The PDK used here is ASAP7 with modified .lib files: the timing, capacitance and power values were changed, while the .lef, .gds and wire RC files are unchanged. All results below are for the modified .lib, and differ from what the original PDK gives.

$ cat config.mk
export PLATFORM = asap7
export DESIGN_NAME = rns_789_to_binary
export DESIGN_NICKNAME = d
export VERILOG_FILES = /design/src/rtl/rns_789_to_binary.sv
export SDC_FILE = /design/constraint.sdc
export NUM_CORES = 1
export LEC_CHECK = 0
export ABC_AREA = 1
export BUFFER_PORTS_ARGS = -buffer_cell BUFx2_ASAP7_75t_R
export CAP_MARGIN = 5
export CELL_PAD_IN_SITES_DETAIL_PLACEMENT = 2
export CELL_PAD_IN_SITES_GLOBAL_PLACEMENT = 2
export CORE_ASPECT_RATIO = 1.5
export CORE_MARGIN = 0.75
export CORE_UTILIZATION = 39
export CORNER = TC
export CTS_BUF_LIST = BUFx8_ASAP7_75t_R
export DETAILED_ROUTE_END_ITERATION = 10
export GPL_TIMING_DRIVEN = 0
export PLACE_DENSITY_LB_ADDON = 0.15
export SYNTH_ARGS = -nofsm -noshare
export SYNTH_HDL_FRONTEND = slang
export SYNTH_SLANG_ARGS = --single-unit
export TC_NLDM_LIB_FILES = /design/modified/asap7sc7p5t_AO_RVT_TT_nldm_211120.lib /design/modified/asap7sc7p5t_INVBUF_RVT_TT_nldm_220122.lib /design/modified/asap7sc7p5t_OA_RVT_TT_nldm_211120.lib /design/modified/asap7sc7p5t_SIMPLE_RVT_TT_nldm_211120.lib /design/modified/asap7sc7p5t_SEQ_RVT_TT_nldm_220123.lib
$ cat constraint.sdc
# times in ps, capacitances in fF
create_clock -name clk -period 750 [get_ports clk]
set_input_delay 150 -clock clk [delete_from_list [all_inputs] [get_ports clk]]
set_output_delay 150 -clock clk [all_outputs]
set_load 1 [all_outputs]
$ cat src/rtl/rns_789_to_binary.sv
// Purpose: residue-to-binary converter for moduli {7,8,9} via mixed-radix conversion (X = d0 + 8*d1 + 56*d2).
// Latency: result valid 4 cycles after the accept cycle; one conversion in flight, 5-cycle throughput.
// Backpressure: in_ready only in IDLE; result held stable in OUT until out_ready.
module rns_789_to_binary #(
    parameter bit CHECK_INVALID = 1'b1
) (
    input  logic       clk,
    input  logic       rst,
    input  logic       in_valid,
    output logic       in_ready,
    input  logic [2:0] r7,
    input  logic [2:0] r8,
    input  logic [3:0] r9,
    output logic       out_valid,
    input  logic       out_ready,
    output logic [8:0] x_out,
    output logic       err
);

    typedef enum logic [2:0] {
        S_IDLE,
        S_D1,
        S_D2,
        S_SUM,
        S_OUT
    } state_t;

    state_t     state;
    logic [2:0] r7_q;
    logic [2:0] r8_q;   // also d0
    logic [3:0] r9_q;
    logic       bad_q;
    logic [2:0] d1_q;
    logic [3:0] d2_q;

    // Reduce a value in 0..44 modulo 9 using compare/subtract only.
    function automatic logic [3:0] mod9(input logic [5:0] v);
        logic [5:0] r;
        if (v >= 6'd36)      r = v - 6'd36;
        else if (v >= 6'd27) r = v - 6'd27;
        else if (v >= 6'd18) r = v - 6'd18;
        else if (v >= 6'd9)  r = v - 6'd9;
        else                 r = v;
        return r[3:0];
    endfunction

    logic       in_bad;
    logic [3:0] t7;
    logic [3:0] t7_red;
    logic [2:0] d1_next;
    logic [3:0] e9;
    logic [5:0] u9;
    logic [3:0] w9;
    logic [5:0] w9_x5;
    logic [3:0] d2_next;
    logic [8:0] sum9;

    // Input range check and the mixed-radix digit arithmetic.
    always_comb begin
        in_bad  = CHECK_INVALID && ((r7 == 3'd7) || (r9 > 4'd8));

        // d1 = (r7 - d0) mod 7; biased by +7 so the difference stays non-negative (0..14).
        t7      = {1'b0, r7_q} + 4'd7 - {1'b0, r8_q};
        if (t7 >= 4'd14)     t7_red = t7 - 4'd14;
        else if (t7 >= 4'd7) t7_red = t7 - 4'd7;
        else                 t7_red = t7;
        d1_next = t7_red[2:0];

        // 8*d1 mod 9 equals (9 - d1) mod 9.
        e9      = (d1_q == 3'd0) ? 4'd0 : (4'd9 - {1'b0, d1_q});
        // (r9 - d0 - 8*d1) mod 9, biased by +18 to stay non-negative (3..33).
        u9      = {2'b00, r9_q} + 6'd18 - {3'b000, r8_q} - {2'b00, e9};
        w9      = mod9(u9);
        // d2 = 5*w mod 9, with 5*w built as 4*w + w.
        w9_x5   = {w9, 2'b00} + {2'b00, w9};
        d2_next = mod9(w9_x5);

        // 56*d2 = 64*d2 - 8*d2; 9-bit wraparound is exact since the true sum is at most 503.
        sum9    = {6'd0, r8_q} + {3'd0, d1_q, 3'b000}
                + {d2_q[2:0], 6'd0} - {2'b00, d2_q, 3'b000};
    end

    // Control FSM with registered handshake outputs and datapath registers.
    always_ff @(posedge clk) begin
        if (rst) begin
            state     <= S_IDLE;
            in_ready  <= 1'b0;
            out_valid <= 1'b0;
            x_out     <= 9'd0;
            err       <= 1'b0;
            r7_q      <= 3'd0;
            r8_q      <= 3'd0;
            r9_q      <= 4'd0;
            bad_q     <= 1'b0;
            d1_q      <= 3'd0;
            d2_q      <= 4'd0;
        end else begin
            case (state)
                S_IDLE: begin
                    in_ready <= 1'b1;
                    if (in_valid && in_ready) begin
                        r7_q     <= r7;
                        r8_q     <= r8;
                        r9_q     <= r9;
                        bad_q    <= in_bad;
                        in_ready <= 1'b0;
                        state    <= S_D1;
                    end
                end
                S_D1: begin
                    d1_q  <= d1_next;
                    state <= S_D2;
                end
                S_D2: begin
                    d2_q  <= d2_next;
                    state <= S_SUM;
                end
                S_SUM: begin
                    x_out     <= bad_q ? 9'd0 : sum9;
                    err       <= bad_q;
                    out_valid <= 1'b1;
                    state     <= S_OUT;
                end
                S_OUT: begin
                    if (out_ready) begin
                        out_valid <= 1'b0;
                        in_ready  <= 1'b1;
                        state     <= S_IDLE;
                    end
                end
                default: begin
                    state     <= S_IDLE;
                    in_ready  <= 1'b0;
                    out_valid <= 1'b0;
                end
            endcase
        end
    end

endmodule

$ cat asap7_excerpts/config.mk
# From asap7/config.mk (excerpt)
# The design's config.mk overrides what is set with ?=.
export DONT_USE_CELLS          = *x1p*_ASAP7* *xp*_ASAP7*
export DONT_USE_CELLS          += SDF* ICG*
export PLACE_DENSITY ?= 0.60
export MIN_ROUTING_LAYER       ?= M2
export MIN_CLK_ROUTING_LAYER   ?= M4
export MAX_ROUTING_LAYER       ?= M7
$ cat asap7_excerpts/tech.lef
# From asap7/lef/asap7_tech_1x_201209.lef (excerpt)
LAYER M2
  TYPE ROUTING ;
  DIRECTION HORIZONTAL ;
  WIDTH 0.018 ;
  PITCH 0.045 0.036 ;
END M2
LAYER M3
  TYPE ROUTING ;
  DIRECTION VERTICAL ;
  PITCH 0.036 ;
  WIDTH 0.018 ;
END M3
LAYER M4
  TYPE ROUTING ;
  DIRECTION HORIZONTAL ;
  PITCH 0.048 ;
  WIDTH 0.024 ;
END M4
LAYER M5
  TYPE ROUTING ;
  DIRECTION VERTICAL ;
  PITCH 0.048 ;
  WIDTH 0.024 ;
END M5
LAYER M6
  TYPE ROUTING ;
  DIRECTION HORIZONTAL ;
  PITCH 0.064 ;
  WIDTH 0.032 ;
END M6
LAYER M7
  TYPE ROUTING ;
  DIRECTION VERTICAL ;
  PITCH 0.064 ;
  WIDTH 0.032 ;
  TYPE ROUTING ;
  DIRECTION VERTICAL ;
END M7
# From asap7/lef/asap7sc7p5t_28_R_1x_220121a.lef (excerpt)
SITE asap7sc7p5t
  CLASS CORE ;
  SIZE 0.054 BY 0.270 ;
END asap7sc7p5t
$ cat asap7_excerpts/setRC.tcl
# From asap7/setRC.tcl (excerpt)
# Resistance in kohm and capacitance in fF, per um of wire. Final timing uses extracted values instead.
set_layer_rc -layer M2 -resistance 4.62311E-02 -capacitance 1.84542E-01
set_layer_rc -layer M3 -resistance 3.63251E-02 -capacitance 1.53955E-01
set_layer_rc -layer M4 -resistance 2.03083E-02 -capacitance 1.89434E-01
set_layer_rc -layer M5 -resistance 1.93005E-02 -capacitance 1.71593E-01
set_layer_rc -layer M6 -resistance 1.18619E-02 -capacitance 1.76146E-01
set_layer_rc -layer M7 -resistance 1.25311E-02 -capacitance 1.47030E-01
set_wire_rc -signal -resistance 3.23151E-02 -capacitance 1.73323E-01
set_wire_rc -clock -resistance 5.13971E-02 -capacitance 1.44549E-01
$ cat asap7_excerpts/modified/cells.lib
/* Modified .lib (not the original ASAP7 values) */
/* Excerpt of the modified library that the flow read. It holds, for a selection of cell families,
   the type with the most total area after synthesis (run 1). Some cells of the worst setup path
   after layout (run 1) are included. Some of that path's arcs have their delay table, with only the
   index points near the path's slews and loads. Where several tables fit an arc's edges, the
   slowest sets its delay; tables that set no delay on this path are left out. Further tables are
   examples, with their first few index points only. Units and nominal conditions, the same in each
   file, are given once. Everything else is left out. */
/* /design/modified/asap7sc7p5t_AO_RVT_TT_nldm_211120.lib (modified) */
library (asap7sc7p5t_AO_RVT_TT_nldm_211120) {
  delay_model : table_lookup;
  capacitive_load_unit (1,ff);
  leakage_power_unit : "1pW";
  time_unit : "1ps";
  voltage_unit : "1V";
  input_threshold_pct_fall : 50;
  input_threshold_pct_rise : 50;
  nom_voltage : 0.7;
  output_threshold_pct_fall : 50;
  output_threshold_pct_rise : 50;
  slew_lower_threshold_pct_fall : 10;
  slew_lower_threshold_pct_rise : 10;
  slew_upper_threshold_pct_fall : 90;
  slew_upper_threshold_pct_rise : 90;
  lu_table_template (delay_template_7x7_x1) {
    variable_1 : input_net_transition;
    variable_2 : total_output_net_capacitance;
  }
  cell (AOI21x1_ASAP7_75t_R) {
    area : 0.11664;
    leakage_power () {
      value : 90.1409;
    }
    pin (Y) {
      direction : output;
      function : "(!A1 * !B) + (!A2 * !B)";
      timing () {
        related_pin : "A1";
        timing_sense : negative_unate;
        timing_type : combinational;
        cell_rise (delay_template_7x7_x1) {
          index_1 ("5, 10, 20");
          index_2 ("0.36, 0.72");
          values ( \
            "8.88191, 10.5429", \
            "10.2376, 11.8829", \
            "12.2605, 14.2411" \
          );
        }
      }
    }
    pin (A1) {
      direction : input;
      capacitance : 1.31277;
      rise_capacitance : 1.29662;
      fall_capacitance : 1.31277;
    }
    pin (A2) {
      direction : input;
      capacitance : 1.13668;
      rise_capacitance : 1.13668;
      fall_capacitance : 1.13571;
    }
    pin (B) {
      direction : input;
      capacitance : 1.33856;
      rise_capacitance : 1.33856;
      fall_capacitance : 1.33623;
    }
  }
}
/* /design/modified/asap7sc7p5t_INVBUF_RVT_TT_nldm_220122.lib (modified) */
library (asap7sc7p5t_INVBUF_RVT_TT_nldm_211120) {
  lu_table_template (delay_template_7x7_x1) {
    variable_1 : input_net_transition;
    variable_2 : total_output_net_capacitance;
  }
  cell (BUFx2_ASAP7_75t_R) {
    area : 0.0729;
    leakage_power () {
      value : 124.148;
    }
    pin (Y) {
      direction : output;
      function : "A";
      timing () {
        related_pin : "A";
        timing_sense : positive_unate;
        timing_type : combinational;
        cell_rise (delay_template_7x7_x1) {
          index_1 ("5, 10");
          index_2 ("1.44, 2.88, 5.76");
          values ( \
            "17.8247, 21.3145, 27.6032", \
            "19.6957, 23.1122, 29.5161" \
          );
        }
      }
    }
    pin (A) {
      direction : input;
      capacitance : 0.577021;
      rise_capacitance : 0.577021;
      fall_capacitance : 0.576968;
    }
  }
  cell (INVx1_ASAP7_75t_R) {
    area : 0.04374;
    leakage_power () {
      value : 57.8094;
    }
    pin (Y) {
      direction : output;
      function : "!A";
    }
    pin (A) {
      direction : input;
      capacitance : 0.812106;
      rise_capacitance : 0.812106;
      fall_capacitance : 0.811738;
    }
  }
  cell (INVx3_ASAP7_75t_R) {
    area : 0.0729;
    pin (Y) {
      direction : output;
      function : "!A";
      timing () {
        related_pin : "A";
        timing_sense : negative_unate;
        timing_type : combinational;
        cell_fall (delay_template_7x7_x1) {
          index_1 ("10, 20, 40");
          index_2 ("2.88, 5.76");
          values ( \
            "8.17872, 11.2539", \
            "10.768, 14.6709", \
            "14.2317, 19.5903" \
          );
        }
      }
    }
    pin (A) {
      direction : input;
      capacitance : 2.31459;
      rise_capacitance : 2.31312;
      fall_capacitance : 2.31459;
    }
  }
}
/* /design/modified/asap7sc7p5t_OA_RVT_TT_nldm_211120.lib (modified) */
library (asap7sc7p5t_OA_RVT_TT_nldm_211120) {
  lu_table_template (delay_template_7x7_x1) {
    variable_1 : input_net_transition;
    variable_2 : total_output_net_capacitance;
  }
  power_lut_template (power_template_7x7_x1) {
    variable_1 : input_transition_time;
    variable_2 : total_output_net_capacitance;
  }
  cell (OAI21x1_ASAP7_75t_R) {
    area : 0.11664;
    leakage_power () {
      value : 92.4561;
    }
    pin (Y) {
      direction : output;
      function : "(!A1 * !A2) + (!B)";
      timing () {
        related_pin : "A2";
        timing_sense : negative_unate;
        timing_type : combinational;
        cell_fall (delay_template_7x7_x1) {
          index_1 ("10, 20, 40, 80");
          index_2 ("1.44, 2.88, 5.76");
          values ( \
            "8.556, 11.7109, 17.9449", \
            "10.2586, 13.5678, 19.8013", \
            "12.8713, 16.7014, 23.4845", \
            "16.529, 21.3437, 29.3947" \
          );
        }
      }
      internal_power () {
        related_pin : "B";
        when : "(!A1 * A2)";
        rise_power (power_template_7x7_x1) {
          index_1 ("5, 10");
          index_2 ("0.72, 1.44, 2.88");
          values ( \
            "0.248212, 0.250878, 0.255161", \
            "0.240982, 0.24581, 0.247565" \
          );
        }
      }
    }
    pin (A1) {
      direction : input;
      capacitance : 1.16802;
      rise_capacitance : 1.16802;
      fall_capacitance : 1.1519;
    }
    pin (A2) {
      direction : input;
      capacitance : 1.00012;
      rise_capacitance : 1.00012;
      fall_capacitance : 1.00004;
    }
    pin (B) {
      direction : input;
      capacitance : 1.31322;
      rise_capacitance : 1.31098;
      fall_capacitance : 1.31322;
    }
  }
}
/* /design/modified/asap7sc7p5t_SIMPLE_RVT_TT_nldm_211120.lib (modified) */
library (asap7sc7p5t_SIMPLE_RVT_TT_nldm_211120) {
  lu_table_template (delay_template_7x7_x1) {
    variable_1 : input_net_transition;
    variable_2 : total_output_net_capacitance;
  }
  power_lut_template (power_template_7x7_x1) {
    variable_1 : input_transition_time;
    variable_2 : total_output_net_capacitance;
  }
  cell (AND2x2_ASAP7_75t_R) {
    area : 0.08748;
    leakage_power () {
      value : 113.837;
    }
    pin (Y) {
      direction : output;
      function : "(A * B)";
      timing () {
        related_pin : "A";
        timing_sense : positive_unate;
        timing_type : combinational;
        cell_rise (delay_template_7x7_x1) {
          index_1 ("5, 10, 20");
          index_2 ("1.44, 2.88");
          values ( \
            "24.7232, 29.2821", \
            "26.2643, 30.8095", \
            "29.2015, 33.7389" \
          );
        }
      }
    }
    pin (A) {
      direction : input;
      capacitance : 0.657323;
      rise_capacitance : 0.657323;
      fall_capacitance : 0.63934;
    }
    pin (B) {
      direction : input;
      capacitance : 0.715798;
      rise_capacitance : 0.715394;
      fall_capacitance : 0.715798;
    }
  }
  cell (FAx1_ASAP7_75t_R) {
    area : 0.20412;
    leakage_power () {
      value : 231.286;
    }
    pin (CON) {
      direction : output;
      function : "(!A * !B) + (!A * !CI) + (!B * !CI)";
    }
    pin (SN) {
      direction : output;
      function : "(A * B * !CI) + (A * !B * CI) + (!A * B * CI) + (!A * !B * !CI)";
      timing () {
        related_pin : "B";
        timing_sense : positive_unate;
        timing_type : combinational;
        when : "(!A * CI)";
        cell_fall (delay_template_7x7_x1) {
          index_1 ("20, 40");
          index_2 ("2.88, 5.76, 11.52");
          values ( \
            "58.262, 96.4137, 172.093", \
            "62.5399, 100.551, 176.091" \
          );
        }
      }
    }
    pin (A) {
      direction : input;
      capacitance : 2.15581;
      rise_capacitance : 2.15148;
      fall_capacitance : 2.15581;
    }
    pin (B) {
      direction : input;
      capacitance : 2.35612;
      rise_capacitance : 2.35511;
      fall_capacitance : 2.35612;
    }
    pin (CI) {
      direction : input;
      capacitance : 1.76346;
      rise_capacitance : 1.76091;
      fall_capacitance : 1.76346;
    }
  }
  cell (NAND2x1_ASAP7_75t_R) {
    area : 0.08748;
    leakage_power () {
      value : 55.6537;
    }
    pin (Y) {
      direction : output;
      function : "(!A) + (!B)";
      internal_power () {
        related_pin : "B";
        rise_power (power_template_7x7_x1) {
          index_1 ("5, 10");
          index_2 ("0.72, 1.44, 2.88");
          values ( \
            "0.118276, 0.122981, 0.126792", \
            "0.113623, 0.117309, 0.121573" \
          );
        }
      }
    }
    pin (A) {
      direction : input;
      capacitance : 1.39616;
      rise_capacitance : 1.39616;
      fall_capacitance : 1.3451;
    }
    pin (B) {
      direction : input;
      capacitance : 1.39637;
      rise_capacitance : 1.39427;
      fall_capacitance : 1.39637;
    }
  }
  cell (NAND3x2_ASAP7_75t_R) {
    area : 0.2916;
    pin (Y) {
      direction : output;
      function : "(!A) + (!B) + (!C)";
      timing () {
        related_pin : "B";
        timing_sense : negative_unate;
        timing_type : combinational;
        cell_rise (delay_template_7x7_x1) {
          index_1 ("40, 80, 160, 320");
          index_2 ("1.44, 2.88, 5.76");
          values ( \
            "20.7311, 24.1596, 29.8217", \
            "28.5283, 32.9279, 40.6798", \
            "39.7681, 45.6428, 56.2608", \
            "56.842, 64.9265, 78.9729" \
          );
        }
      }
    }
    pin (A) {
      direction : input;
      capacitance : 3.72781;
      rise_capacitance : 3.71625;
      fall_capacitance : 3.72781;
    }
    pin (B) {
      direction : input;
      capacitance : 3.64396;
      rise_capacitance : 3.64396;
      fall_capacitance : 3.50041;
    }
    pin (C) {
      direction : input;
      capacitance : 3.36238;
      rise_capacitance : 3.36238;
      fall_capacitance : 3.19749;
    }
  }
  cell (NOR2x1_ASAP7_75t_R) {
    area : 0.08748;
    leakage_power () {
      value : 71.3946;
    }
    pin (Y) {
      direction : output;
      function : "(!A * !B)";
      timing () {
        related_pin : "A";
        timing_sense : negative_unate;
        timing_type : combinational;
        cell_fall (delay_template_7x7_x1) {
          index_1 ("40, 80");
          index_2 ("0.72, 1.44");
          values ( \
            "24.0852, 29.2466", \
            "32.5669, 39.1133" \
          );
        }
      }
    }
    pin (A) {
      direction : input;
      capacitance : 0.991346;
      rise_capacitance : 0.954106;
      fall_capacitance : 0.991346;
    }
    pin (B) {
      direction : input;
      capacitance : 1.00701;
      rise_capacitance : 1.00701;
      fall_capacitance : 1.00456;
    }
  }
  cell (OR3x1_ASAP7_75t_R) {
    area : 0.08748;
    leakage_power () {
      value : 61.2476;
    }
    pin (Y) {
      direction : output;
      function : "(A) + (B) + (C)";
      timing () {
        related_pin : "A";
        timing_sense : positive_unate;
        timing_type : combinational;
        cell_rise (delay_template_7x7_x1) {
          index_1 ("5, 10, 20");
          index_2 ("0.72, 1.44, 2.88");
          values ( \
            "11.7081, 14.4012, 19.519", \
            "13.1828, 15.8707, 20.9966", \
            "15.7128, 18.4072, 23.5388" \
          );
        }
      }
    }
    pin (A) {
      direction : input;
      capacitance : 0.63883;
      rise_capacitance : 0.63883;
      fall_capacitance : 0.636565;
    }
    pin (B) {
      direction : input;
      capacitance : 0.597307;
      rise_capacitance : 0.585082;
      fall_capacitance : 0.597307;
    }
    pin (C) {
      direction : input;
      capacitance : 0.597616;
      rise_capacitance : 0.584251;
      fall_capacitance : 0.597616;
    }
  }
  cell (XOR2x2_ASAP7_75t_R) {
    area : 0.16038;
    leakage_power () {
      value : 203.401;
    }
    pin (Y) {
      direction : output;
      function : "(A * !B) + (!A * B)";
      timing () {
        related_pin : "A";
        timing_sense : negative_unate;
        timing_type : combinational;
        when : "B";
        cell_rise (delay_template_7x7_x1) {
          index_1 ("5, 10, 20, 40");
          index_2 ("5.76, 11.52");
          values ( \
            "33.9969, 43.5049", \
            "35.2996, 44.8064", \
            "37.863, 47.3979", \
            "42.042, 51.5597" \
          );
        }
      }
    }
    pin (A) {
      direction : input;
      capacitance : 1.23392;
      rise_capacitance : 1.12446;
      fall_capacitance : 1.23392;
    }
    pin (B) {
      direction : input;
      capacitance : 1.30252;
      rise_capacitance : 1.30252;
      fall_capacitance : 1.29221;
    }
  }
}
/* /design/modified/asap7sc7p5t_SEQ_RVT_TT_nldm_220123.lib (modified) */
library (asap7sc7p5t_SEQ_RVT_TT_nldm_220123) {
  lu_table_template (delay_template_7x7) {
    variable_1 : input_net_transition;
    variable_2 : total_output_net_capacitance;
  }
  power_lut_template (passive_power_template_7x1) {
    variable_1 : input_transition_time;
  }
  cell (DFFHQNx1_ASAP7_75t_R) {
    area : 0.2916;
    leakage_power () {
      value : 225.142;
    }
    pin (QN) {
      direction : output;
      function : "IQN";
      timing () {
        related_pin : "CLK";
        timing_sense : non_unate;
        timing_type : rising_edge;
        cell_rise (delay_template_7x7) {
          index_1 ("10, 20");
          index_2 ("5.76, 11.52");
          values ( \
            "100.89, 132.797", \
            "105.291, 137.198" \
          );
        }
      }
    }
    pin (CLK) {
      direction : input;
      capacitance : 0.579178;
      rise_capacitance : 0.57885;
      fall_capacitance : 0.579178;
      internal_power () {
        when : "(!D * !QN)";
        fall_power (passive_power_template_7x1) {
          index_1 ("5, 10, 20");
          values ( \
            "0.602529, 0.598925, 0.592731" \
          );
        }
      }
    }
    pin (D) {
      direction : input;
      capacitance : 0.681763;
      rise_capacitance : 0.681763;
      fall_capacitance : 0.677961;
    }
    ff (IQN,IQNN) {
      clocked_on : "CLK";
      next_state : "!D";
    }
  }
}
Results with the modified .lib:
Word-level counts from Yosys, hierarchy flattened
Cells that the tools add are included.

word-level totals
  bits in registers = 33
  bits in latches = 0
  bits in writable memories = 0
  ROM bits = 0
  input port bits = 14
  output and inout port bits = 12
  word-level logic and storage cells = 81
  memories kept = 0

operators by class
  $add $sub $neg = 20
  multipliers = 0
  div/mod/pow operators = 0
  magnitude comparators = 11
  equality and inequality tests = 7
  shift-type cells = 0
  multiplexer cells = 20
  bitwise gates (word level) = 2
  reductions and logical operators = 10

operators by type and width
  cell                   count
  $mux W4                9
  $ge A6 B5 Y1 const B   4
  $sub A4 B4 Y4 const B  4
  $pmux W3 S5            1
  $ge A6 B4 Y1 const B   2
  $ge A6 B6 Y1 const B   2
  $mux W3                4
  $add A7 B9 Y9          1
  $mux W9                1
  $sub A9 B7 Y9          1
  $reduce_and A2 Y1      4
  $sub A4 B2 Y4 const B  2
  $sub A4 B3 Y4 const B  2
  $add A3 B6 Y7          1
  $add A4 B5 Y6 const B  1
  $add A6 B4 Y6          1
  $eq A3 B2 Y1 const B   2
  $eq A3 B3 Y1 const B   2
  $logic_not A3 Y1       2
  $pmux W1 S3            2
  $reduce_or A3 Y1       2
  $sub A3 B3 Y3 const B  2
  $sub A6 B3 Y6          1
  $sub A6 B4 Y6          1
  12 further kinds       16

Depth between registers and ports, before layout
Gate-level depths: netlist (run 1).

  depth after elaboration = 14
  mapped depth = 19
  gate-level depth less buffers = 18

Worst setup path after synthesis (run 1)
Ideal clock, no wire load.

  path type = register to register
  start = reg r8_q[1]
  end = reg d2_q[2]
  setup time = 28.5 ps
  arrival = 562.4 ps
  required time = 721.5 ps
  path slack = 159.1 ps
  cell stages (with the launch flop) = 17
  path buffers = 0
  clock period less this slack = 590.9 ps
  path through = DFFHQNx1 > INVx1 > FAx1 > INVx1 > FAx1 > NAND3x2 > INVx3 > FAx1 > INVx1 > NOR2x1 > OAI21x1 > NOR2x2 > OAI21x1 > INVx1 > OAI21x1 > NAND2x1 > AOI21x1

between the ends
  longest elaborated chain between the ends = 13

ends and longest elaborated chain
  what                                           line  text
  from (decl)                                    30    logic [2:0] r8_q;
  from (signal assigned)                         103   r8_q <= r8;
  $sub A6 B3 Y6 (*)                              72    u9 = {2'b00, r9_q} + 6'd18 - {3'b000, r8_q} - {2'b00, e9};
  $sub A6 B4 Y6 (*)                              72
  $ge A6 B4 Y1 or $sub A4 B4 Y4 (tied branches)  42    else if (v >= 6'd9) r = v - 6'd9;
  $mux W4                                        42
  $mux W4                                        41    else if (v >= 6'd18) r = v - 6'd18;
  $mux W4                                        40    else if (v >= 6'd27) r = v - 6'd27;
  $mux W4 (*)                                    39    if (v >= 6'd36) r = v - 6'd36;
  $add A6 B4 Y6 (*)                              75    w9_x5 = {w9, 2'b00} + {2'b00, w9};
  $ge A6 B4 Y1 or $sub A4 B4 Y4 (tied branches)  42
  $mux W4                                        42
  $mux W4                                        41
  $mux W4                                        40
  $mux W4 (*)                                    39
  to (signal assigned)                           115   d2_q <= d2_next;
  to (decl)                                      34    logic [3:0] d2_q;

Mark *: on every way between the ends. The rest lies on a longest branch, timed or not.
A chain may end at the register's enable or synchronous reset.

Worst setup path in the final report (run 1)
  start = reg r8_q[1]
  end = reg d2_q[0]

The elaborated chain is that of the path after synthesis.

Use of the excerpt's cells after synthesis (run 1)
instances and area
  cell type                      count  area (µm²)
  DFFHQNx1                       33     9.623
  NAND2x1                        34     2.974
  OAI21x1                        25     2.916
  INVx1                          62     2.712
  XOR2x2                         13     2.085
  FAx1                           9      1.837
  NOR2x1                         13     1.137
  AOI21x1                        8      0.933
  OR3x1                          7      0.612
  BUFx2                          7      0.510
  NAND3x2                        1      0.292
  AND2x2                         2      0.175
  INVx3                          2      0.146
  types not in the excerpt (19)  63     7.363
  all cells                      279    33.315

Cell delays on the worst setup path of the routed design (run 1)
With extracted wires. A load is pins plus wire; the timer also models wire resistance, so a delay can differ from the table's value at that load.

start of the path
  path type = register to register
  launch clock arrival = 50.9 ps

arcs
  cell type  arc      transitions  wire delay to the input (ps)  input slew (ps)  fanout  output load (fF)  cell delay (ps)
  DFFHQNx1   CLK->QN  rise->rise   0.0                           17.3             4       5.83              104.3
  INVx1      A->Y     rise->fall   0.3                           84.7             3       4.30              39.9
  FAx1       A->CON   fall->rise   0.1                           49.0             1       0.93              23.1
  INVx1      A->Y     rise->fall   0.1                           33.1             1       2.39              19.8
  FAx1       B->SN    fall->fall   0.1                           23.5             4       7.39              114.4
  NAND3x2    B->Y     fall->rise   1.0                           119.3            1       2.57              38.0
  INVx3      A->Y     rise->fall   0.3                           37.5             2       3.29              14.4
  FAx1       A->CON   fall->rise   0.2                           16.2             3       3.83              33.6
  FAx1       CON->SN  rise->fall   0.0                           61.2             3       2.98              26.1
  INVx1      A->Y     fall->rise   0.2                           64.6             5       5.13              44.6
  NOR2x1     A->Y     rise->fall   0.2                           58.4             1       1.09              31.0
  OAI21x1    A2->Y    fall->rise   0.1                           30.5             5       6.92              31.0
  OAI21x1    A2->Y    rise->fall   0.9                           53.8             1       1.52              14.3
  XOR2x2     A->Y     fall->rise   0.2                           16.1             5       7.30              38.9
  XOR2x1     B->Y     rise->rise   1.1                           32.1             1       1.12              21.2
  OAI21x1    A2->Y    rise->fall   0.1                           15.0             1       1.84              10.2
  INVx2      A->Y     fall->rise   0.2                           17.3             1       0.74              8.4

end of the path
  arrival = 669.3 ps
  required time = 786.1 ps
  path slack = 116.7 ps

Results with the modified .lib:
==> results of run 1 <==
==> cells in the final DEF (no fill, tap or decap), types with 2 or more instances in the layout <==
master,instances
NAND2x1,34
BUFx6f,3
INVx3,2
NOR2x1,13
DFFHQNx1,33
AND2x2,2
XOR2x2,13
OAI21x1,25
NAND2x2,3
BUFx8,5
FAx1,9
AOI21x1,8
OR3x1,7
OA211x2,14
XNOR2x2,2
INVx1,62
AO22x1,7
OA21x2,7
AO21x1,9
BUFx2,31
OAI22x1,4
INVx2,6
==> registers in the layout (all words and copies together), names as in the netlist <==
name       cells
out_valid      1
err            1
d1_q           3
x_out          9
r7_q           3
bad_q          1
in_ready       1
state          3
d2_q           4
r9_q           4
r8_q           3
==> cells by family (layout without fill, tap and decap cells) <==
family,after synthesis,in the layout,synth area share [%]
xor gates and xnor gates,16,16,7.75
buffers and inverters,79,111,12.4
AOI/OAI and AO/OA,76,76,26.3
DFF,33,33,28.9
and+or+nand+nor,65,65,18.7
adders and majority gates,10,10,5.91
==> final cells by class <==
| cell class | instances | area [um^2] | area share (%) |
|---|---|---|---|
| Tap cell | 82 | 2.39 | 6.21 |
| Multi-Input combinational cell | 167 | 19.6 | 50.7 |
| Timing Repair Buffer | 24 | 1.75 | 4.54 |
| Buffer | 10 | 0.948 | 2.46 |
| Sequential cell | 33 | 9.62 | 25.0 |
| Clock inverter | 3 | 0.204 | 0.530 |
| Clock buffer | 5 | 0.875 | 2.27 |
| Inverter | 69 | 3.19 | 8.29 |
==> per-stage QoR <==
stage / total power [uW] / area [um^2] / hold WS [ps] / setup WS, ps
after floorplan: 236 / 33.3 / 79.8 / 159
after global placement: 253 / 37.5 / 81.6 / 110
after detailed placement: 254 / 37.5 / 83.5 / 108
after CTS: 296 / 38.5 / 83.9 / 109
after global routing: 307 / 38.5 / 84.9 / 88.7
final: 293 / 38.5 / 82.6 / 117
==> worst max-delay path, cell delays in order, from the launching register on <==
cell,delay (ps)
DFFHQNx1,104
INVx1,40
FAx1,23
INVx1,20
FAx1,114
NAND3x2,38
INVx3,14
FAx1,60
INVx1,45
NOR2x1,31
OAI21x1,31
OAI21x1,14
XOR2x2,39
XOR2x1,21
OAI21x1,10
INVx2,8
==> worst paths after layout <==
kind | endpoint | from | cells after the start | slack [ps]
setup reg to reg | d2_q[0] | r8_q[1] | 15 | 117
setup / recovery | d2_q[0] | r8_q[1] | 15 | 117
hold reg to reg | x_out[5] | x_out[5] | 3 | 83
hold / removal | x_out[5] | x_out[5] | 3 | 83
==> routing by layer <==
layer  routed length [um]  vias to the layer above  share of wire, %  global-route usage (%)
M7                      0                        -                 0                       0
M4                     17                       21               2.7                    1.84
M2                    226                     1231                35                    13.0
M5                     14                        0               2.2                    2.15
M3                    381                       40                60                    18.7
M6                      0                        0                 0                       0
M1                      -                      917                 -                       -
==> power by group <==
group          internal (uW)  total (uW)  switching, uW  leakage, uW
clock network           19.6        43.1           23.5      0.00132
logic                   58.4         182            124       0.0192
registers               61.7        67.7           6.00      0.00716
==> metrics, run 1 <==
synth unique cells=32; global-route wire length before repair=1.07 mm; FMAX=1580 MHz; Vias=2209; drt first pass iters=3; Yosys reg bits=33; NumNets Final=333; top cells by area, synth=DFFHQNx1 (29%), NAND2x1 (8.9%), OAI21x1 (8.8%), INVx1 (8.1%), XOR2x2 (6.3%); hold buffer count at cts=0; fin cells=393; CTS Buf Count=5; total track usage=7.51%; Fillers=586; clock sinks=33; Period Utilization, post-route=84.4%; worst hold path class=register to register; crit path kind=register to register; antenna viol nets, final=0; syn nets=302; Crit path required time=786 ps; ratio of cells with drive above 1 in the final layout=29.9%; Root Buffer=BUFx8; cell area after synthesis=33.3 um^2; Ys Warns=1; via/cell ratio=5.62; full die area=116 um^2; post-DP HPWL=542 um; vias in the first global route=2353; CP Capture Type=register; DRT iter0 DRCs=25; io pins=26; Synth async-reset ratio=0%; clock buffer depth=2; Clk Latency, worst-skew pair=51 ps; die width=9.05 um; wire per inst=1.63 um; commonest cells in the synthesized netlist=INVx1 (62), NAND2x1 (34), DFFHQNx1 (33); cts repair resizes=0; Gate Count Post-Synth=279; Seq/Total Area, Yosys=28.9%; Clock transition at path regs=18 ps; placed cell count=385; Die Ht=12.8 um; P_leak=0.0276 uW; Startpoint Class=register; Fin Clk Skew=2.97 ps; status=completed; Final Hold Vio Count=0; fin crit period=633 ps; CTS tree=done; setup repair bufs after CTS=0; Main synth FF type=DFFHQNx1; ANT cells=0; Worst-Margin Slew=161 ps; row count=41; share of the core filled with cells=46.4%; relative slew slack=49.6%; CP Max Fanout=5; # Max-Cap Violations=0; number of I/O port buffers=24; Synth top area share=28.9%; setup violators final=0; arrival time at the worst endpoint=669 ps; setup TNS=0 ps; Slew Limit Fails=0; Core Region=83.1 um^2; cell accounting for the most synthesized area=DFFHQNx1; CTS HTree Levels=2; syn avg cell area=0.119 um^2; most common cell in the netlist=INVx1; DRC=0; drt total wl=639 um; largest net degree at the start of global routing=12; RSZ-0062 raised after global routing=no; Peak VDD IR=0.00131 V; GPL Wtd Cong=0.541; Area Growth Syn to Fin=15.7%; GRT Residual Overflow=0; PD cells=7600 mW/mm^2; Initial Util=40.1%
Note: power is estimated with default switching activity, not from simulation.
==> run 2, diff against run 1 <==
- ABC_AREA: 1 -> 0
- CORE_UTILIZATION: 39 -> 40
- clock period: 750 -> 650 ps (I/O delays scaled with it)
Results with the modified .lib:
==> metrics, run 2 <==
status=completed; crit path kind=register to register; ANT cells=0; DRC=0; fin crit period=616 ps; row count=41; Ys Warns=1; setup TNS=0 ps; FMAX=1620 MHz; post-DP HPWL=542 um; Biggest register=x_out; Synth async-reset ratio=0%; clock sinks=33; setup violators final=0; Clk Latency, worst-skew pair=51 ps; Clock transition at path regs=17 ps; cell area after synthesis=33.1 um^2; die width=8.93 um; worst path cell trace=INVx1 > FAx1 > INVx1 > FAx1 > BUFx6f > NAND3x1 > INVx1 > FAx1 > OR2x2 > AO31x2 > NOR2x1 > AO21x2 > AO222x2 > OR3x1 > XOR2x2 > AO21x2; largest net degree at the start of global routing=11; RSZ-0062 raised after global routing=no; wire per inst=1.76 um; Area Growth Syn to Fin=15.9%; CTS tree=done; area of the multi-input gates=19.9 um^2; syn avg cell area=0.124 um^2; Root Buffer=BUFx8; CP Capture Type=register; final hold slack=83.7 ps; Worst-Margin Slew=85.9 ps; Fillers=594; worst r2r path cells=16; register area=9.64 um^2; CP bufs+invs=4; Reg2Reg Setup Slack=34 ps; worst hold path class=register to register; CTS HTree Levels=2; Crit path required time=686 ps; hold buffer count at cts=0; Startpoint Class=register; post-place setup slack=-11.6 ps; Period Utilization, post-route=94.7%; Hold Path Cell Cnt=2; GPL Wtd Cong=0.542; total track usage=7.79%; Die Ht=12.6 um; via/cell ratio=6.03; ratio of cells with drive above 1 in the final layout=42.8%; arrival time at the worst endpoint=652 ps; Fin Clk Skew=2.92 ps; Synth top area share=29.1%; top cells by area, synth=DFFHQNx1 (29%), OA211x2 (8.1%), FAx1 (5.6%), INVx1 (5.6%), NAND2x1 (4.8%); commonest non-fill, non-tap cell in the layout=INVx1; GRT Residual Overflow=0; cell accounting for the most synthesized area=DFFHQNx1; vias in the first global route=2429; commonest cells in the synthesized netlist=INVx1 (42), DFFHQNx1 (33), OA211x2 (23); Initial Util=40.4%; clock buffer depth=2; largest registers=x_out x9, d2_q x4, r9_q x4; syn nets=289; Largest delay share family, worst path=compound AO/OA/AOI/OAI gates; number of I/O port buffers=24; most frequent cells in the layout=INVx1 (43), BUFx2 (37), DFFHQNx1 (32); Slew Limit Fails=0; critical path's largest stage delay=102 ps; fin cells=381; drt total wl=669 um; Slowest-stage cell, CP=DFFHQNx2; CP Max Fanout=7; Main synth FF type=DFFHQNx1; most common cell in the netlist=INVx1; Seq/Total Area, Yosys=29.1%; DRT iter0 DRCs=43; global-route wire length before repair=1.12 mm; PD cells=8870 mW/mm^2; max reg flops=9; setup ws final=34.3 ps; io pins=26; antenna viol nets, final=0; Core Region=81.9 um^2; synth unique cells=38; P_leak=0.0284 uW; placed cell count=372; Yosys reg bits=33; Gate Count Post-Synth=266; Vias=2299; Peak VDD IR=0.00143 V; # Max-Cap Violations=0; NumNets Final=321; WP depth=16; share of the core filled with cells=46.9%; Final Hold Vio Count=0; relative slew slack=73.2%; drt first pass iters=2; full die area=113 um^2; CTS Buf Count=5
==> run 2: changes by cell type in the layout (fill, tap and decap cells not counted), moves of 5 or more <==
cell     change
OA21x2       +8
OR3x1        +6
AND2x2       +5
INVx1       -19
XOR2x2       -7
AND3x1      +10
AOI21x1      -5
XNOR2x2      +6
BUFx2        +6
OAI21x1     -22
NAND2x1     -16
OA211x2      +9
AO21x1       +8
AO22x1       -7
==> run 2: where the power goes <==
part	switching (uW)	total [uW]	internal [uW]	leakage [uW]
Combinational	121	211	89.7	0.0199
Sequential	7.84	81.9	74.0	0.00722
Clock	25.3	47.6	22.3	0.00123
==> run 2: layout make-up <==
type                       count  share of cell area, %
multi-input combinational    171                   51.8
sequential                    33                   25.1
tap                           82                   6.23
inverter                      44                   5.09
timing repair buffer          25                   4.79
buffer                        18                   4.29
clock buffer                   5                   2.28
clock inverter                 3                  0.418
==> run 2: what timing repair did <==
item,4_1_cts,5_1_grt
pin swaps,0,1
endpoints found under the setup margin,1,1
resized for setup,1,0
setup buffers,0,1
==> run 2: per-layer routing <==
metal	vias to the layer above	share of wire [%]	global-route usage [%]	routed length (um)
M7	-	0	0	0
M4	19	3.7	2.05	25
M5	0	1.5	1.62	10
M1	938	-	-	-
M6	0	0	0	0
M3	58	59	19.1	398
M2	1284	35	14.3	234
==> run 2: cell families (layout without fill, tap and decap cells) <==
logic type               after synthesis  in the layout  synth area share [%]
flip-flops                            33             33                  29.1
buffers and inverters                 62             95                  10.9
XOR/XNOR                              14             14                  6.78
AO/OA/AOI/OAI                         78             78                  28.2
adder cells (fa/ha/maj)               10             10                  5.95
AND/OR/NAND/NOR                       69             69                  19.1
==> run 2: worst paths after layout <==
kind,endpoint,startpoint
max reg2reg,d2_q[1],r8_q[1]
min reg2reg,x_out[3],x_out[3]
max,d2_q[1],r8_q[1]
min,x_out[3],x_out[3]
==> run 2: tightest hold or removal path: stages (launching register included) <==
cell and delay, ps:
DFFHQNx1 67, INVx1 12, OA211x2 24
==> run 2: metrics by stage <==
| stage | total power (uW) | cell area (um^2) |
|---|---|---|
| after global placement | 292 | 37.2 |
| after floorplan | 271 | 33.1 |
| final | 340 | 38.4 |
| after CTS | 340 | 38.3 |
| after global routing | 356 | 38.4 |
| after detailed placement | 293 | 37.2 |
==> run 3, diff against run 2 <==
- CELL_PAD_IN_SITES_DETAIL_PLACEMENT: 2 -> default
- CELL_PAD_IN_SITES_GLOBAL_PLACEMENT: 2 -> default
- CORE_UTILIZATION: 40 -> 60
- SKIP_LAST_GASP: default -> 1
Results with the modified .lib:
==> metrics, run 3 (same netlist as run 2, synthesis figures left out) <==
area of the multi-input gates=19.9 um^2; drt total wl=558 um; fin cells=365; Final Hold Vio Count=0; total track usage=9.30%; fin crit period=613 ps; hold_sp=x_out[3]; die width=7.56 um; max reg flops=9; vias in the first global route=2353; ANT cells=0; CTS HTree Levels=2; CP Capture Type=register; final hold slack=83.6 ps; wire per inst=1.53 um; global-route wire length before repair=959 um; row count=33; worst path cell trace=INVx1 > FAx1 > INVx1 > FAx1 > BUFx6f > NAND3x1 > INVx1 > FAx1 > OR2x2 > AO31x2 > NOR2x1 > AO21x2 > AO222x2 > OR3x1 > XOR2x2 > AO21x2; Worst-Margin Slew=86.0 ps; Overall Power=343 uW; Clk Latency, worst-skew pair=51 ps; placed cell count=356; CTS tree=done; antenna viol nets, final=0; CP Max Fanout=7; Fin Clk Skew=2.72 ps; Slew Limit Fails=0; register area=9.64 um^2; Die Ht=10.6 um; ratio of cells with drive above 1 in the final layout=42.8%; setup violators final=0; Fillers=306; Period Utilization, post-route=94.3%; drt first pass iters=3; Area Growth Syn to Fin=14.9%; Crit Reg-Reg Startpoint=r8_q[1]; critical path's largest stage delay=102 ps; largest registers=x_out x9, d2_q x4, r9_q x4; full die area=80.1 um^2; via/cell ratio=6.42; GPL Wtd Cong=0.535; largest net degree at the start of global routing=11; post-DP HPWL=445 um; worst hold path class=register to register; number of I/O port buffers=24; NumNets Final=321; Vias=2344; Initial Util=61.4%; clock sinks=33; Peak VDD IR=0.00166 V; RSZ-0062 raised after global routing=no; FMAX=1630 MHz; io pins=26; Root Buffer=BUFx8; crit path kind=register to register; Startpoint Class=register; DRC=0; most frequent cells in the layout=INVx1 (43), BUFx2 (37), DFFHQNx1 (32); Crit path required time=686 ps; Crit. Startpoint=r8_q[1]; DRT iter0 DRCs=76; relative slew slack=73.1%; Clock transition at path regs=17 ps; P_leak=0.0286 uW; arrival time at the worst endpoint=648 ps; # Max-Cap Violations=0; PD cells=9030 mW/mm^2; clock buffer depth=2; Biggest register=x_out; Slowest-stage cell, CP=DFFHQNx2; GRT Residual Overflow=0; CTS Buf Count=5; status=completed; Core Region=53.9 um^2; commonest non-fill, non-tap cell in the layout=INVx1
==> run 3: cell count changes in the layout (fill, tap and decap cells not counted) <==
cell / before / now
INVx3: 0 / 1
INVx2: 4 / 2
BUFx8: 5 / 6
==> run 3: what timing repair did <==
item,4_1_cts,5_1_grt
resized for setup,0,1
setup endpoints to repair,0,2
setup buffers,0,1
hold buffers,0,0
==> run 3: layout make-up <==
| class | instances | area share (%) |
|---|---|---|
| Clock inverter | 2 | 0.307 |
| Timing Repair Buffer | 25 | 4.83 |
| Sequential cell | 33 | 25.3 |
| Inverter | 44 | 5.14 |
| Buffer | 18 | 4.33 |
| Multi-Input combinational cell | 171 | 52.2 |
| Clock buffer | 6 | 2.76 |
| Tap cell | 66 | 5.06 |
==> run 3: worst paths after layout <==
| kind | cells past startpoint | slack [ps] | end |
|---|---|---|---|
| worst min register to register | 2 | 84 | x_out[3] |
| worst min-delay path | 2 | 84 | x_out[3] |
| worst max-delay path | 16 | 37 | d2_q[1] |
| worst max register to register | 16 | 37 | d2_q[1] |
==> run 3: layer usage <==
layer	wire (um)	share of wire [%]	up-vias	global-route usage, %
M1	-	-	938	-
M2	193	35	1308	16.8
M3	324	58	75	22.6
M4	22	3.9	23	1.76
M5	17	3.0	0	3.30
M6	0	0	0	0
M7	0	0	-	0
==> run 3: power by group <==
part	internal (uW)	leakage, uW	switching, uW	total, uW
Clock	26.4	0.00142	25.5	51.8
Combinational	89.7	0.0199	120	210
Sequential	74.0	0.00722	7.63	81.7
Total	190	0.0286	153	343
==> run 3: per-stage QoR <==
step | cell area, um^2 | setup TNS [ps] | setup WS [ps] | util [%]
2_1_floorplan | 33.1 | 0 | 35.1 | -
3_3_place_gp | 36.8 | -1.09 | -1.09 | 68.2
3_5_place_dp | 36.8 | -0.920 | -0.920 | 68.2
4_1_cts | 37.9 | 0 | 2.99 | 70.4
5_1_grt | 38.0 | 0 | 16.1 | 70.6
6_report | 38.0 | 0 | 37.3 | 70.6
==> run 3: worst max-delay path: cells and delay by family, from the launching register on <==
| kind | cells | cell delay, ps |
|---|---|---|
| fa+ha+maj | 3 | 96 |
| flops | 1 | 102 |
| compound gates | 4 | 150 |
| buf+inv | 4 | 103 |
| simple gates | 4 | 114 |
| xor+xnor | 1 | 30 |
